`src/rtl/kd_leaf_if.sv`:
```
// Parent/child command-data link of the kd-tree.
// The parent drives the master modport; the child end uses the slave modport.
interface kd_leaf_if #(
  parameter int CMD_W  = 5,
  parameter int DATA_W = 24
);
  logic [CMD_W-1:0]  command_from_top;
  logic [DATA_W-1:0] data_from_top;
  logic [CMD_W-1:0]  command_to_top;
  logic [DATA_W-1:0] data_to_top;

  modport master (
    output command_from_top,
    output data_from_top,
    input  command_to_top,
    input  data_to_top
  );

  modport slave (
    input  command_from_top,
    input  data_from_top,
    output command_to_top,
    output data_to_top
  );
endinterface

```
`src/rtl/kd_leaf_endpoint.sv`:
```
// Leaf endpoint of the kd-tree link: holds one center, answers parent commands.
// Optional protocol checker enabled by defining KD_LEAF_PROTOCOL_CHECK_EN.
module kd_leaf_endpoint #(
  parameter int CMD_W  = 5,
  parameter int DATA_W = 24
) (
  input  logic     clk,
  input  logic     reset,
  kd_leaf_if.slave link,
  output logic     proto_err
);

  localparam logic [CMD_W-1:0] NOP        = CMD_W'(5'h00);
  localparam logic [CMD_W-1:0] FILL       = CMD_W'(5'h01);
  localparam logic [CMD_W-1:0] CFG_AXIS   = CMD_W'(5'h02);
  localparam logic [CMD_W-1:0] RECV_CTR   = CMD_W'(5'h03);
  localparam logic [CMD_W-1:0] SWAP_LEFT  = CMD_W'(5'h04);
  localparam logic [CMD_W-1:0] FILL_DONE  = CMD_W'(5'h05);
  localparam logic [CMD_W-1:0] CFG_DONE   = CMD_W'(5'h07);
  localparam logic [CMD_W-1:0] BUSY       = CMD_W'(5'h08);
  localparam logic [CMD_W-1:0] START_SORT = CMD_W'(5'h09);
  localparam logic [CMD_W-1:0] RDY_SORT   = CMD_W'(5'h0a);
  localparam logic [CMD_W-1:0] DNE        = CMD_W'(5'h10);
  localparam logic [CMD_W-1:0] RST_DONE   = CMD_W'(5'h1e);
  localparam logic [CMD_W-1:0] RST        = CMD_W'(5'h1f);

  typedef enum logic [1:0] {
    UNINIT,
    EMPTY,
    FULL
  } state_t;

  state_t            state;
  logic [DATA_W-1:0] center;
  logic              valid;
  logic [1:0]        axis;
  logic [CMD_W-1:0]  prev_cmd;
  logic              initd;

  logic [CMD_W-1:0]  resp_cmd;
  logic [DATA_W-1:0] resp_data;

  logic [CMD_W-1:0]  cmd;
  logic [DATA_W-1:0] din;
  logic              is_new;

  assign cmd    = link.command_from_top;
  assign din    = link.data_from_top;
  assign is_new = (cmd != prev_cmd);

  assign link.command_to_top = resp_cmd;
  assign link.data_to_top    = resp_data;

  // Edge-triggered command FSM; a held command keeps its last response.
  always_ff @(posedge clk) begin
    if (reset) begin
      state     <= UNINIT;
      center    <= '0;
      valid     <= 1'b0;
      axis      <= 2'd0;
      prev_cmd  <= NOP;
      initd     <= 1'b0;
      resp_cmd  <= NOP;
      resp_data <= '0;
    end else begin
      prev_cmd <= cmd;
      if (is_new) begin
        unique case (cmd)
          RST: begin
            state     <= EMPTY;
            center    <= '0;
            valid     <= 1'b0;
            axis      <= 2'd0;
            initd     <= 1'b1;
            resp_cmd  <= RST_DONE;
            resp_data <= '0;
          end
          FILL: begin
            resp_cmd <= FILL_DONE;
            if (!valid) begin
              center    <= din;
              valid     <= 1'b1;
              resp_data <= din;
              if (state == EMPTY) state <= FULL;
            end else begin
              resp_data <= center;
            end
          end
          CFG_AXIS: begin
            axis      <= (din[1:0] == 2'd3) ? 2'd0 : din[1:0];
            resp_cmd  <= CFG_DONE;
            resp_data <= '0;
          end
          SWAP_LEFT: begin
            center    <= din;
            valid     <= 1'b1;
            resp_cmd  <= RECV_CTR;
            resp_data <= center;
            if (state == EMPTY) state <= FULL;
          end
          START_SORT: begin
            if (valid) begin
              resp_cmd  <= RDY_SORT;
              resp_data <= center;
            end else begin
              resp_cmd  <= DNE;
              resp_data <= '0;
            end
          end
          default: begin
            resp_cmd  <= NOP;
            resp_data <= '0;
          end
        endcase
      end
    end
  end

  // Structural invariants: axis never holds 3, UNINIT tracks initd.
  always_ff @(posedge clk) begin
    if (!reset) begin
      assert (axis != 2'd3);
      assert ((state == UNINIT) == !initd);
    end
  end

`ifdef KD_LEAF_PROTOCOL_CHECK_EN
  logic defined_code;
  logic bad_cmd;
  logic err_q;

  // Classify the incoming code against the link command set.
  always_comb begin
    defined_code = 1'b0;
    unique case (cmd)
      NOP, FILL, CFG_AXIS, RECV_CTR, SWAP_LEFT,
      FILL_DONE, CFG_DONE, BUSY, START_SORT,
      RDY_SORT, DNE, RST_DONE, RST: defined_code = 1'b1;
      default: defined_code = 1'b0;
    endcase
  end

  assign bad_cmd = !defined_code ||
                   (!initd && cmd != RST && cmd != NOP);

  // Sticky error flag; only reset clears it.
  always_ff @(posedge clk) begin
    if (reset) err_q <= 1'b0;
    else if (is_new && bad_cmd) err_q <= 1'b1;
  end

  assign proto_err = err_q;
`else
  assign proto_err = 1'b0;
`endif

endmodule

```
`src/flat_wrapper.sv`:
```
// flat-port wrapper written by rule: the top's interface ports become plain ports
module kd_leaf_endpoint_flat 
#(
  parameter int CMD_W  = 5,
  parameter int DATA_W = 24
)
  (clk, reset, proto_err, link_command_from_top, link_data_from_top, link_command_to_top, link_data_to_top);
  kd_leaf_if #(.CMD_W(CMD_W), .DATA_W(DATA_W)) link_i ();
  input  logic clk;
  input  logic reset;
  output logic proto_err;
  input wire logic [$bits(link_i.command_from_top)-1:0] link_command_from_top;
  input wire logic [$bits(link_i.data_from_top)-1:0] link_data_from_top;
  output wire logic [$bits(link_i.command_to_top)-1:0] link_command_to_top;
  output wire logic [$bits(link_i.data_to_top)-1:0] link_data_to_top;
  assign link_i.command_from_top = link_command_from_top;
  assign link_i.data_from_top = link_data_from_top;
  assign link_command_to_top = link_i.command_to_top;
  assign link_data_to_top = link_i.data_to_top;
  kd_leaf_endpoint #(.CMD_W(CMD_W), .DATA_W(DATA_W)) u_core (.clk(clk), .reset(reset), .link(link_i), .proto_err(proto_err));
endmodule
```
`config.mk`:
```
export PLATFORM = asap7
export DESIGN_NAME = kd_leaf_endpoint_flat
export DESIGN_NICKNAME = d
export VERILOG_FILES = /design/src/rtl/kd_leaf_if.sv /design/src/rtl/kd_leaf_endpoint.sv /design/src/flat_wrapper.sv
export SDC_FILE = /design/constraint.sdc
export NUM_CORES = 1
export LEC_CHECK = 0
export BUFFER_PORTS_ARGS = -buffer_cell BUFx2_ASAP7_75t_R
export CAP_MARGIN = 20
export CORE_ASPECT_RATIO = 0.5
export CORE_MARGIN = 1
export CORE_UTILIZATION = 55
export CORNER = BC
export DETAILED_ROUTE_END_ITERATION = 16
export GPL_TIMING_DRIVEN = 0
export PLACE_DENSITY = 0.79
export SYNTH_ARGS = -nofsm -noshare
export SYNTH_HDL_FRONTEND = slang
export SYNTH_SLANG_ARGS = --single-unit
export TNS_END_PERCENT = 5
```
`constraint.sdc`:
```
# times in ps, capacitances in fF
create_clock -name clk -period 200 [get_ports clk]
set_input_delay 30 -clock clk [delete_from_list [all_inputs] [get_ports clk]]
set_output_delay 30 -clock clk [all_outputs]
set_load 0.5 [all_outputs]
```
# Word-level counts from Yosys, hierarchy flattened
# Cells that the tools add are included.
# word_totals
word_cells	23
regBits	59
memories	0
latch_bits	0
mem_bits_rw	0
output_inout_bits	30
inputBits	31
rom_bits	0
# op_classes
mul	0
n_shift	0
n_addsub	0
n_div	0
mux	7
magnitude_cmp	0
bitwise	0
eq_ne	6
n_reduce_logical	5
# ops
op	n
one-hot mux 24 bit (3 select lines)	2
two-way mux 24 bit	2
one-hot mux 5 bit (5 select lines)	1
equality test 5 x 1 -> 1 bit (second input constant)	1
equality test 5 x 2 -> 1 bit (second input constant)	1
equality test 5 x 3 -> 1 bit (second input constant)	1
equality test 5 x 4 -> 1 bit (second input constant)	1
equality test 5 bit (second input constant)	1
two-way mux 5 bit	1
!= test 5 bit	1
AND reduction 2 bit	2
nonzero test 3 bit	1
one-hot mux 1 bit (2 select lines)	1
nonzero test 2 bit	1
OR reduction 2 bit	1

# Depth between registers and ports, before layout
# Gate-level depths: netlist of run 1.
# logic_depth
depth_word	4
depth_mapped	7

# Worst setup path before layout of run 1
# OpenSTA, ideal clock, no wires.
# synth_path
path_kind	register to register
start	register u_core.prev_cmd[1]
end	register u_core.center[0]
path_stages_with_launch	7
required_ps	184.8
synth_period_minus_slack_ps	183.9
path_buffers	2
slack_ps	16.1
t_arrival_ps	168.7
setup_time_ps	15.2
cell_sequence	DFFHQNx1 > XNOR2x2 > OR5x1 > BUFx6f > NAND2x2 > BUFx6f > OA211x2
# synth_between
elab_chain_cells	2
# synth_rtl
element	line	source
start, declared	kd_leaf_endpoint.sv:37	logic [CMD_W-1:0] prev_cmd;
start signal, assigned	kd_leaf_endpoint.sv:66	prev_cmd <= cmd;
!= test 5 bit	kd_leaf_endpoint.sv:49	assign is_new = (cmd != prev_cmd);
AND reduction 2 bit (no source line)	n/a	
end signal, assigned	kd_leaf_endpoint.sv:81	center <= din;
end signal, assigned	kd_leaf_endpoint.sv:95	center <= din;
end, declared	kd_leaf_endpoint.sv:34	logic [DATA_W-1:0] center;
# Every way passes these cells.
# A chain may end at the register's enable or synchronous reset.

# Worst setup path after layout of run 1
# Same ends and word-level chain as after synthesis.

==> results.toml, run 1 <==
[global_routing]
grt_pass1_vias = 3594
grt_max_degree = 11
grt_overflow = 0
track_usage = 0.09431
grt_pass1_wl_um = 1647

[synthesis]
synthXorXnorAreaFrac = 0.03594
synth-simple-area-share = 0.09057
synthAdderAreaFrac = 0
seq_area_frac_synth = 0.3393
synth_comb_area_leader = "compound AO/OA/AOI/OAI gates"
ys_warn_count = 1
synth-seq-cells = 59
async_flop_share = 0
ys_types = 26
syn_inst = 414
syn_nets = 445
syn_area_um2 = 50.71
syn_area_per_cell_um2 = 0.1225
ys.flop_type = "DFFHQNx1"
synth_compound_area_frac = 0.4066

[final_layout]
layout.cells.non_filler = 536
diodes = 0
final_cell_mix = "BUFx2, AO21x1, OA21x2, DFFHQNx1, INVx1"
final_common_cell = "BUFx2"
layout-drive-gt1-share = 0.5266
fillers = 508
area_growth_pct = 14.61
fin_nets = 514

[setup_path]
worst-setup-path-type = "reg -> reg"
cp-end-kind = "flop"
worstPathRequired_ps = 239
reg2reg_depth = 6
cp_max_fo = 10
r2r_start = "u_core.prev_cmd[1]"
arrival_ps = 230
regToRegEndpoint = "u_core.center[0]"
start_kind = "flop"
r2r_slack_ps = 9

[die]
rows = 24
die_w_um = 15.58
die_area_um2 = 136.9
start_util = 0.5797
ioPinCount = 61
die_h_um = 8.790
core_um2 = 87.48

[detailed_routing]
wl_per_cell_um = 1.905
vias = 3893
drt_wl_total_um = 1021
avgViaCountPerCell = 7.263
ant_nets = 0
drtIter0Drc = 79
drt_first_pass_iters = 4
drc = 0

[flow_run]
cap_violations = 0

[timing]
finalHoldViolCount = 0
fin_crit_ps = 191.0
fmax_ghz = 5.236
drv_slew = 0
relSlewSlack = 0.9004
setup_viol = 0
clock_skew_ps = 2.584
worstMarginPinSlew_ps = 31.86
rsz0062_at_grt = "false"
finalCritPeriodShare = 0.9550
fin_worst_hold_slack_ps = 2.226

[power_and_ir_drop]
power_density_nw_per_um2 = 18000
ir_worst_vdd_mv = 4.157
leakagePower_nw = 42.98
power.total_mw = 1.046

[clocking]
post_cts.repair.setup_buffers = 0
cts.sinks = 59
clk_latency_ps = 46
cts_tree = "done"
cts.path.max_buffers = 2
cts-root-buf = "BUFx4"
cts.reportedPaths.clkPinSlew_ps = 15
cts_inserted_buffers = 9
h-tree-depth = 3

[placed_design]
place_inst = 517
io_buffers = 55
dp_hpwl_um = 766.8
gp_congestion = 0.5561

[min_path]
holdPathStages = 2
hold_start = "link_command_from_top[4]"
hp-class = "in -> reg"
min_to = "u_core.prev_cmd[4]"

[outcome]
status = "finished, final reports clean"
==> kinds of logic after synthesis <==
group                  Yosys count
AND/OR/NAND/NOR                 45
XOR/XNOR                        11
AO/OA/AOI/OAI                  199
buffers and inverters           99
other                            1
flip-flops                      59
==> critical path: stages, from the launching register on <==
cell      delay [ps]
DFFHQNx1          42
XNOR2x2           27
OR5x1             33
BUFx6f            19
NAND2x2           18
BUFx6f            18
OA211x2           21
==> through the flow <==
stage	setup TNS (ps)	area (um^2)	worst slack [ps]	utilization
after floorplan	0	50.71	16.10	-
after global placement	-27.31	56.12	-2.413	0.6415
after detailed placement	-20.41	56.12	-2.039	0.6415
after CTS	0	58.10	4.345	0.6642
after global routing	0	58.12	2.735	0.6643
final	0	58.12	9.006	0.6643
==> routing by layer <==
layer	up-vias	track usage	wire length (um)
M1	1561	-	-
M2	2047	0.2177	430
M3	233	0.1743	453
M4	52	0.03561	97
M5	0	0.03249	39
M6	0	0	0
M7	-	0	0
==> power by group <==
part           internal, mW  total [mW]  switching (mW)  leakage (nW)
Clock                 0.201       0.365           0.164          1.35
Sequential            0.472       0.478         0.00660          9.67
Combinational         0.115       0.203          0.0878          32.0
Total                 0.787        1.05           0.259          43.0
==> Yosys cell counts, drive strengths merged (3+ instances only) <==
cell / number / area (um^2)
AO21: 72 / 6.299
OA21: 72 / 7.348
DFFHQN: 59 / 17.20
INV: 58 / 2.537
BUF: 41 / 3.893
AND2: 29 / 2.537
OA211: 29 / 3.383
AO22: 24 / 3.149
XOR2: 6 / 0.9623
XNOR2: 5 / 0.8602
AND5: 4 / 0.8165
AND4: 3 / 0.3062
==> flip-flops by register name (all words and copies together), names as in the netlist <==
register / cells
u_core.link.command_to_top: 5
u_core.prev_cmd: 5
u_core.center: 24
u_core.valid: 1
u_core.link.data_to_top: 24
==> final cells by class <==
type                       instances  area [um^2]  share of cell area
timing repair buffer              58        4.228             0.07275
tie                                1      0.04374           0.0007526
sequential                        59        17.20              0.2960
multi-input combinational        255        27.03              0.4651
inverter                          58        2.552             0.04390
tap                               48        1.400             0.02408
clock buffer                      16        1.764             0.03036
buffer                            41        3.893             0.06698
==> worst max path at each step <==
stage               slack (ps)                     start                          to  depth (start not counted)
finish                       9        u_core.prev_cmd[1]            u_core.center[0]                          6
global route                 3        u_core.prev_cmd[1]            u_core.center[0]                          6
CTS                          4              u_core.valid  u_core.link.data_to_top[9]                          6
detailed placement          -2  link_command_from_top[1]            u_core.center[0]                          7
global placement            -2  link_command_from_top[1]            u_core.center[0]                          7
floorplan                   16        u_core.prev_cmd[1]            u_core.center[0]                          6
==> what timing repair did <==
action / in CTS / in global routing
resized for setup: 0 / 1
endpoints found under the hold margin: 3 / 0
setup endpoints to repair: 0 / 19
hold buffers: 3 / 0
(Power assumes the default switching activity.)
==> run 2: changes to the inputs <==
--- a/config.mk
+++ b/config.mk
@@ -14,6 +14,7 @@
 export DETAILED_ROUTE_END_ITERATION = 16
 export GPL_TIMING_DRIVEN = 0
 export PLACE_DENSITY = 0.79
+export SETUP_SLACK_MARGIN = 15.0
 export SYNTH_ARGS = -nofsm -noshare
 export SYNTH_HDL_FRONTEND = slang
 export SYNTH_SLANG_ARGS = --single-unit
==> run 2 against run 1 <==
Compared with the run above: via count barely moved; design area rose by 0.43%; non-clock buffer count rose by 2; worst hold slack got worse by 0.14 ps; utilization rose by 0.28 points; sequential share of layout area fell by 0.13 points; sequential cell count did not move.
==> results.toml, run 2 (synthesis results as in run 1) <==
[clocking]
cts.path.max_buffers = 2
clk_latency_ps = 46
cts-root-buf = "BUFx4"
cts_tree = "done"
cts_inserted_buffers = 9
cts.sinks = 59
h-tree-depth = 3
cts.reportedPaths.clkPinSlew_ps = 15

[die]
rows = 24
start_util = 0.5797
die_area_um2 = 136.9
ioPinCount = 61
die_w_um = 15.58
die_h_um = 8.790
core_um2 = 87.48

[detailed_routing]
vias = 3891
drtIter0Drc = 67
ant_nets = 0
drt_wl_total_um = 1031
avgViaCountPerCell = 7.232
wl_per_cell_um = 1.916
drt_first_pass_iters = 4
drc = 0

[power_and_ir_drop]
ir_worst_vdd_mv = 4.177
power_density_nw_per_um2 = 17970
leakagePower_nw = 43.36

[global_routing]
track_usage = 0.09431
grt_pass1_wl_um = 1647
grt_pass1_vias = 3594
grt_overflow = 0
grt_max_degree = 11

[timing]
setup_viol = 0
fin_crit_ps = 185.0
relSlewSlack = 0.8976
clock_skew_ps = 2.546
finalHoldViolCount = 0
fin_worst_hold_slack_ps = 2.090
fmax_ghz = 5.405
worstMarginPinSlew_ps = 32.78
finalCritPeriodShare = 0.9251
rsz0062_at_grt = "true"
drv_slew = 0

[outcome]
status = "finished, final reports clean"

[final_layout]
final_common_cell = "BUFx2"
final_cell_mix = "BUFx2, AO21x1, OA21x2, DFFHQNx1, INVx1"
fin_nets = 516
diodes = 0
layout-drive-gt1-share = 0.5286
finalInstanceArea_um2 = 58.36
fillers = 511
multi_input_area_um2 = 27.03
area_growth_pct = 15.10
seq_area_um2 = 17.20

[setup_path]
cp_max_fo = 10
reg2reg_depth = 6
worst-setup-path-type = "reg -> reg"
arrival_ps = 224
crit_buf_inv = 2
worstPathCellList = "XNOR2x2, OR5x1, BUFx6f, NAND2x2, BUFx6f, OA211x2"
crit_family = "simple AND/OR/NAND/NOR gates"
start_kind = "flop"
cp-end-kind = "flop"
crit_top_cell = "BUFx6f"
crit_path_top_delay_cell = "DFFHQNx1"
worstPathRequired_ps = 239
max_stage_delay_ps = 42
critical_path_depth = 6

[placed_design]
gp_congestion = 0.5561
dp_hpwl_um = 766.8
io_buffers = 55
placed_area_um2 = 56.12

[flow_run]
cap_violations = 0

[min_path]
holdPathStages = 2
hp-class = "in -> reg"
run 2: worst paths after layout:
check	start	slack, ps	end
setup reg to reg	u_core.prev_cmd[1]	15	u_core.center[0]
hold reg to reg	u_core.link.command_to_top[2]	52	u_core.link.command_to_top[2]
hold / removal	link_command_from_top[4]	2	u_core.prev_cmd[4]
setup / recovery	u_core.prev_cmd[1]	15	u_core.center[0]
run 2: what timing repair did:
| item | CTS | global route |
|---|---|---|
| resized for setup | 1 | 3 |
| setup buffers | 0 | 1 |
| hold endpoints to repair | 3 | 0 |
| gates cloned | 0 | 1 |
| hold buffers | 3 | 0 |
| pin swaps | 0 | 2 |
| endpoints found under the setup margin | 39 | 41 |
run 2: metal layers:
metal  vias up  routed length (um)  global-route usage
M4          50                 104             0.03561
M2        2032                 436              0.2177
M7           -                   0                   0
M1        1565                   -                   -
M5           0                  39             0.03249
M6           0                   0                   0
M3         244                 451              0.1743
run 2: worst reg2reg max path, delay by kind of cell (launching register included):
kind / cells / stage delay, ps
DFF: 1 / 42
AOI/OAI and AO/OA: 1 / 22
buffers and inverters: 2 / 38
and+or+nand+nor: 2 / 48
xor gates and xnor gates: 1 / 27
run 2: final cells by class:
class	count	share of cell area
multi-input cells	255	0.4632
flip-flops and latches	59	0.2948
repair buffers	60	0.07519
plain buffers	41	0.06820
inverters	58	0.04372
clock buffers	16	0.03023
well taps	48	0.02398
tie cells	1	0.0007494
run 2: power by group:
group,switching [mW],internal [mW]
combinational,0.0883,0.116
clock,0.166,0.201
sequential,0.00660,0.472
run 2: through the flow:
| stage | TNS [ps] | setup WS, ps | total power, mW | util | instances |
|---|---|---|---|---|---|
| floorplan | 0 | 16.10 | 0.6581 | - | 414 |
| global placement | -27.31 | -2.413 | 0.6924 | 0.6415 | 517 |
| detailed placement | -20.41 | -2.039 | 0.6939 | 0.6415 | 517 |
| CTS | 0 | 10.96 | 1.047 | 0.6643 | 536 |
| global route | 0 | 10.40 | 1.072 | 0.6672 | 538 |
| finish | 0 | 14.99 | 1.049 | 0.6672 | 538 |
==> run 3: changes to the inputs <==
--- a/config.mk
+++ b/config.mk
@@ -5,15 +5,16 @@
 export SDC_FILE = /design/constraint.sdc
 export NUM_CORES = 1
 export LEC_CHECK = 0
+export ABC_CLOCK_PERIOD_IN_PS = 200
 export BUFFER_PORTS_ARGS = -buffer_cell BUFx2_ASAP7_75t_R
 export CAP_MARGIN = 20
 export CORE_ASPECT_RATIO = 0.5
 export CORE_MARGIN = 1
-export CORE_UTILIZATION = 55
+export CORE_UTILIZATION = 50
 export CORNER = BC
 export DETAILED_ROUTE_END_ITERATION = 16
 export GPL_TIMING_DRIVEN = 0
-export PLACE_DENSITY = 0.79
+export PLACE_DENSITY = 0.73
 export SETUP_SLACK_MARGIN = 15.0
 export SYNTH_ARGS = -nofsm -noshare
 export SYNTH_HDL_FRONTEND = slang
==> constraint.sdc (replaced) <==
# times in ps, capacitances in fF
create_clock -name clk -period 200 [get_ports clk]
set_input_delay 30 -clock clk [delete_from_list [all_inputs] [get_ports clk]]
set_output_delay 30 -clock clk [all_outputs]
set_load 10 [all_outputs]
==> run 3 against run 2 <==
Compared with the run above: sequential power about the same; total power rose by 1.6%; final cell count grew 0.37%; combinational power grew 12%; routed wire length is 2.3% higher.
==> results.toml, run 3 (synthesis results as in run 1) <==
[clocking]
cts-root-buf = "BUFx4"
cts.sinks = 59
cts.reportedPaths.clkPinSlew_ps = 15
h-tree-depth = 3
cts.path.max_buffers = 2
cts_inserted_buffers = 9
cts_tree = "done"
clk_latency_ps = 46

[final_layout]
final_cell_mix = "BUFx2, AO21x1, OA21x2, DFFHQNx1, INVx1"
area_growth_pct = 14.95
final_common_cell = "BUFx2"
layout.cells.non_filler = 540
diodes = 0
layout-drive-gt1-share = 0.5266
fin_nets = 516
fillers = 594

[placed_design]
gp_congestion = 0.5516
place_inst = 521
dp_hpwl_um = 768.4
post-place-ws_ps = -1.941
io_buffers = 55

[setup_path]
worstPathCellList = "XNOR2x2, OR5x1, BUFx6f, NAND2x2, BUFx6f, OA211x2"
crit_path_top_delay_cell = "DFFHQNx1"
cp-end-kind = "flop"
worstPathRequired_ps = 238
cp_max_fo = 10
crit_top_cell = "BUFx6f"
start_kind = "flop"
arrival_ps = 228
worst-setup-path-type = "reg -> reg"
max_stage_delay_ps = 43

[global_routing]
grtUsagem4 = 0.03204
grt_max_degree = 11
busiest_layer = "M2"
grt_pass1_wl_um = 1682
track_usage = 0.08729
grtUsagem3 = 0.1575
grt_pass1_vias = 3647
use_m2 = 0.2081
grt_overflow = 0

[power_and_ir_drop]
switching_share = 0.2654
pwr-share-comb = 0.214
p_sw_mw = 0.2829
power_density_nw_per_um2 = 18280
leakagePower_nw = 43.20
p_clk_frac = 0.338
intPower_mw = 0.7828
power.total_mw = 1.066
ir_worst_vdd_mv = 5.202
seq_power_share = 0.449

[timing]
relSlewSlack = 0.8882
clock_skew_ps = 2.725
setup_viol = 0
final.setup.worst_slack_ps = 9.663
rsz0062_at_grt = "true"
finalHoldViolCount = 0
fin_crit_ps = 190.3
finalCritPeriodShare = 0.9517
drv_slew = 0
fin_worst_hold_slack_ps = 2.970
worstMarginPinSlew_ps = 35.77
fmax_ghz = 5.254

[die]
ioPinCount = 61
die_w_um = 16.24
rows = 26
start_util = 0.5086
die_area_um2 = 148.1
core_um2 = 99.70
die_h_um = 9.121

[flow_run]
cap_violations = 0

[outcome]
status = "finished, final reports clean"

[detailed_routing]
drt_first_pass_iters = 4
vias = 3938
drc = 0
drtIter0Drc = 84
ant_nets = 0
wl_per_cell_um = 1.954
avgViaCountPerCell = 7.293
drt_wl_total_um = 1055

[min_path]
hp-class = "in -> reg"
[run 3: stage by stage]
step / cell area (um^2) / util / TNS, ps
global route: 58.29 / 0.5847 / 0
CTS: 58.12 / 0.5829 / 0
floorplan: 50.71 / - / 0
finish: 58.29 / 0.5847 / 0
detailed placement: 56.24 / 0.5641 / -30.49
global placement: 56.24 / 0.5641 / -25.33
[run 3: worst paths after layout]
kind                                               startpoint                            end  slack [ps]  cells after the start
worst max-delay path                       u_core.prev_cmd[1]               u_core.center[0]          10                      6
worst min register to register  u_core.link.command_to_top[3]  u_core.link.command_to_top[3]          52                      2
worst min-delay path                 link_command_from_top[4]             u_core.prev_cmd[4]           3                      2
worst max register to register             u_core.prev_cmd[1]               u_core.center[0]          10                      6
[run 3: routing by layer]
metal,wire length (um),up-vias,share of wire
M6,0,0,0
M7,0,-,0
M4,85,50,0.081
M1,-,1565,-
M5,41,0,0.039
M2,460,2087,0.44
M3,467,236,0.44
[run 3: repair_timing]
item                                   4_1_cts  5_1_grt
hold buffers                                 3        0
pin swaps                                    0        1
resized for setup                            1        0
gates cloned                                 0        0
setup endpoints to repair                   39       41
setup buffers                                0        2
endpoints found under the hold margin        3        0
[run 3: cell type report]
cell class | count | area, um^2 | area share
multi-input cells | 255 | 27.03 | 0.4637
flip-flops and latches | 59 | 17.20 | 0.2951
repair buffers | 60 | 4.403 | 0.07554
plain buffers | 41 | 3.893 | 0.06678
inverters | 58 | 2.552 | 0.04377
clock buffers | 13 | 1.575 | 0.02701
well taps | 52 | 1.516 | 0.02601
clock inverters | 1 | 0.07290 | 0.001251
tie cells | 1 | 0.04374 | 0.0007504
[run 3: power by group through the flow]
stage	logic [mW]	clock network (mW)	registers [mW]
floorplan	0.188	0	0.493
global placement	0.223	0	0.493
detailed placement	0.224	0	0.493
CTS	0.226	0.361	0.478
global route	0.236	0.375	0.478
finish	0.228	0.360	0.478
[run 3: critical path, delay by kind of cell, from the launching register on]
kind            cells  cell delay (ps)
simple gates        2               50
buf+inv             2               36
compound gates      1               21
xor+xnor            1               27
flops               1               43
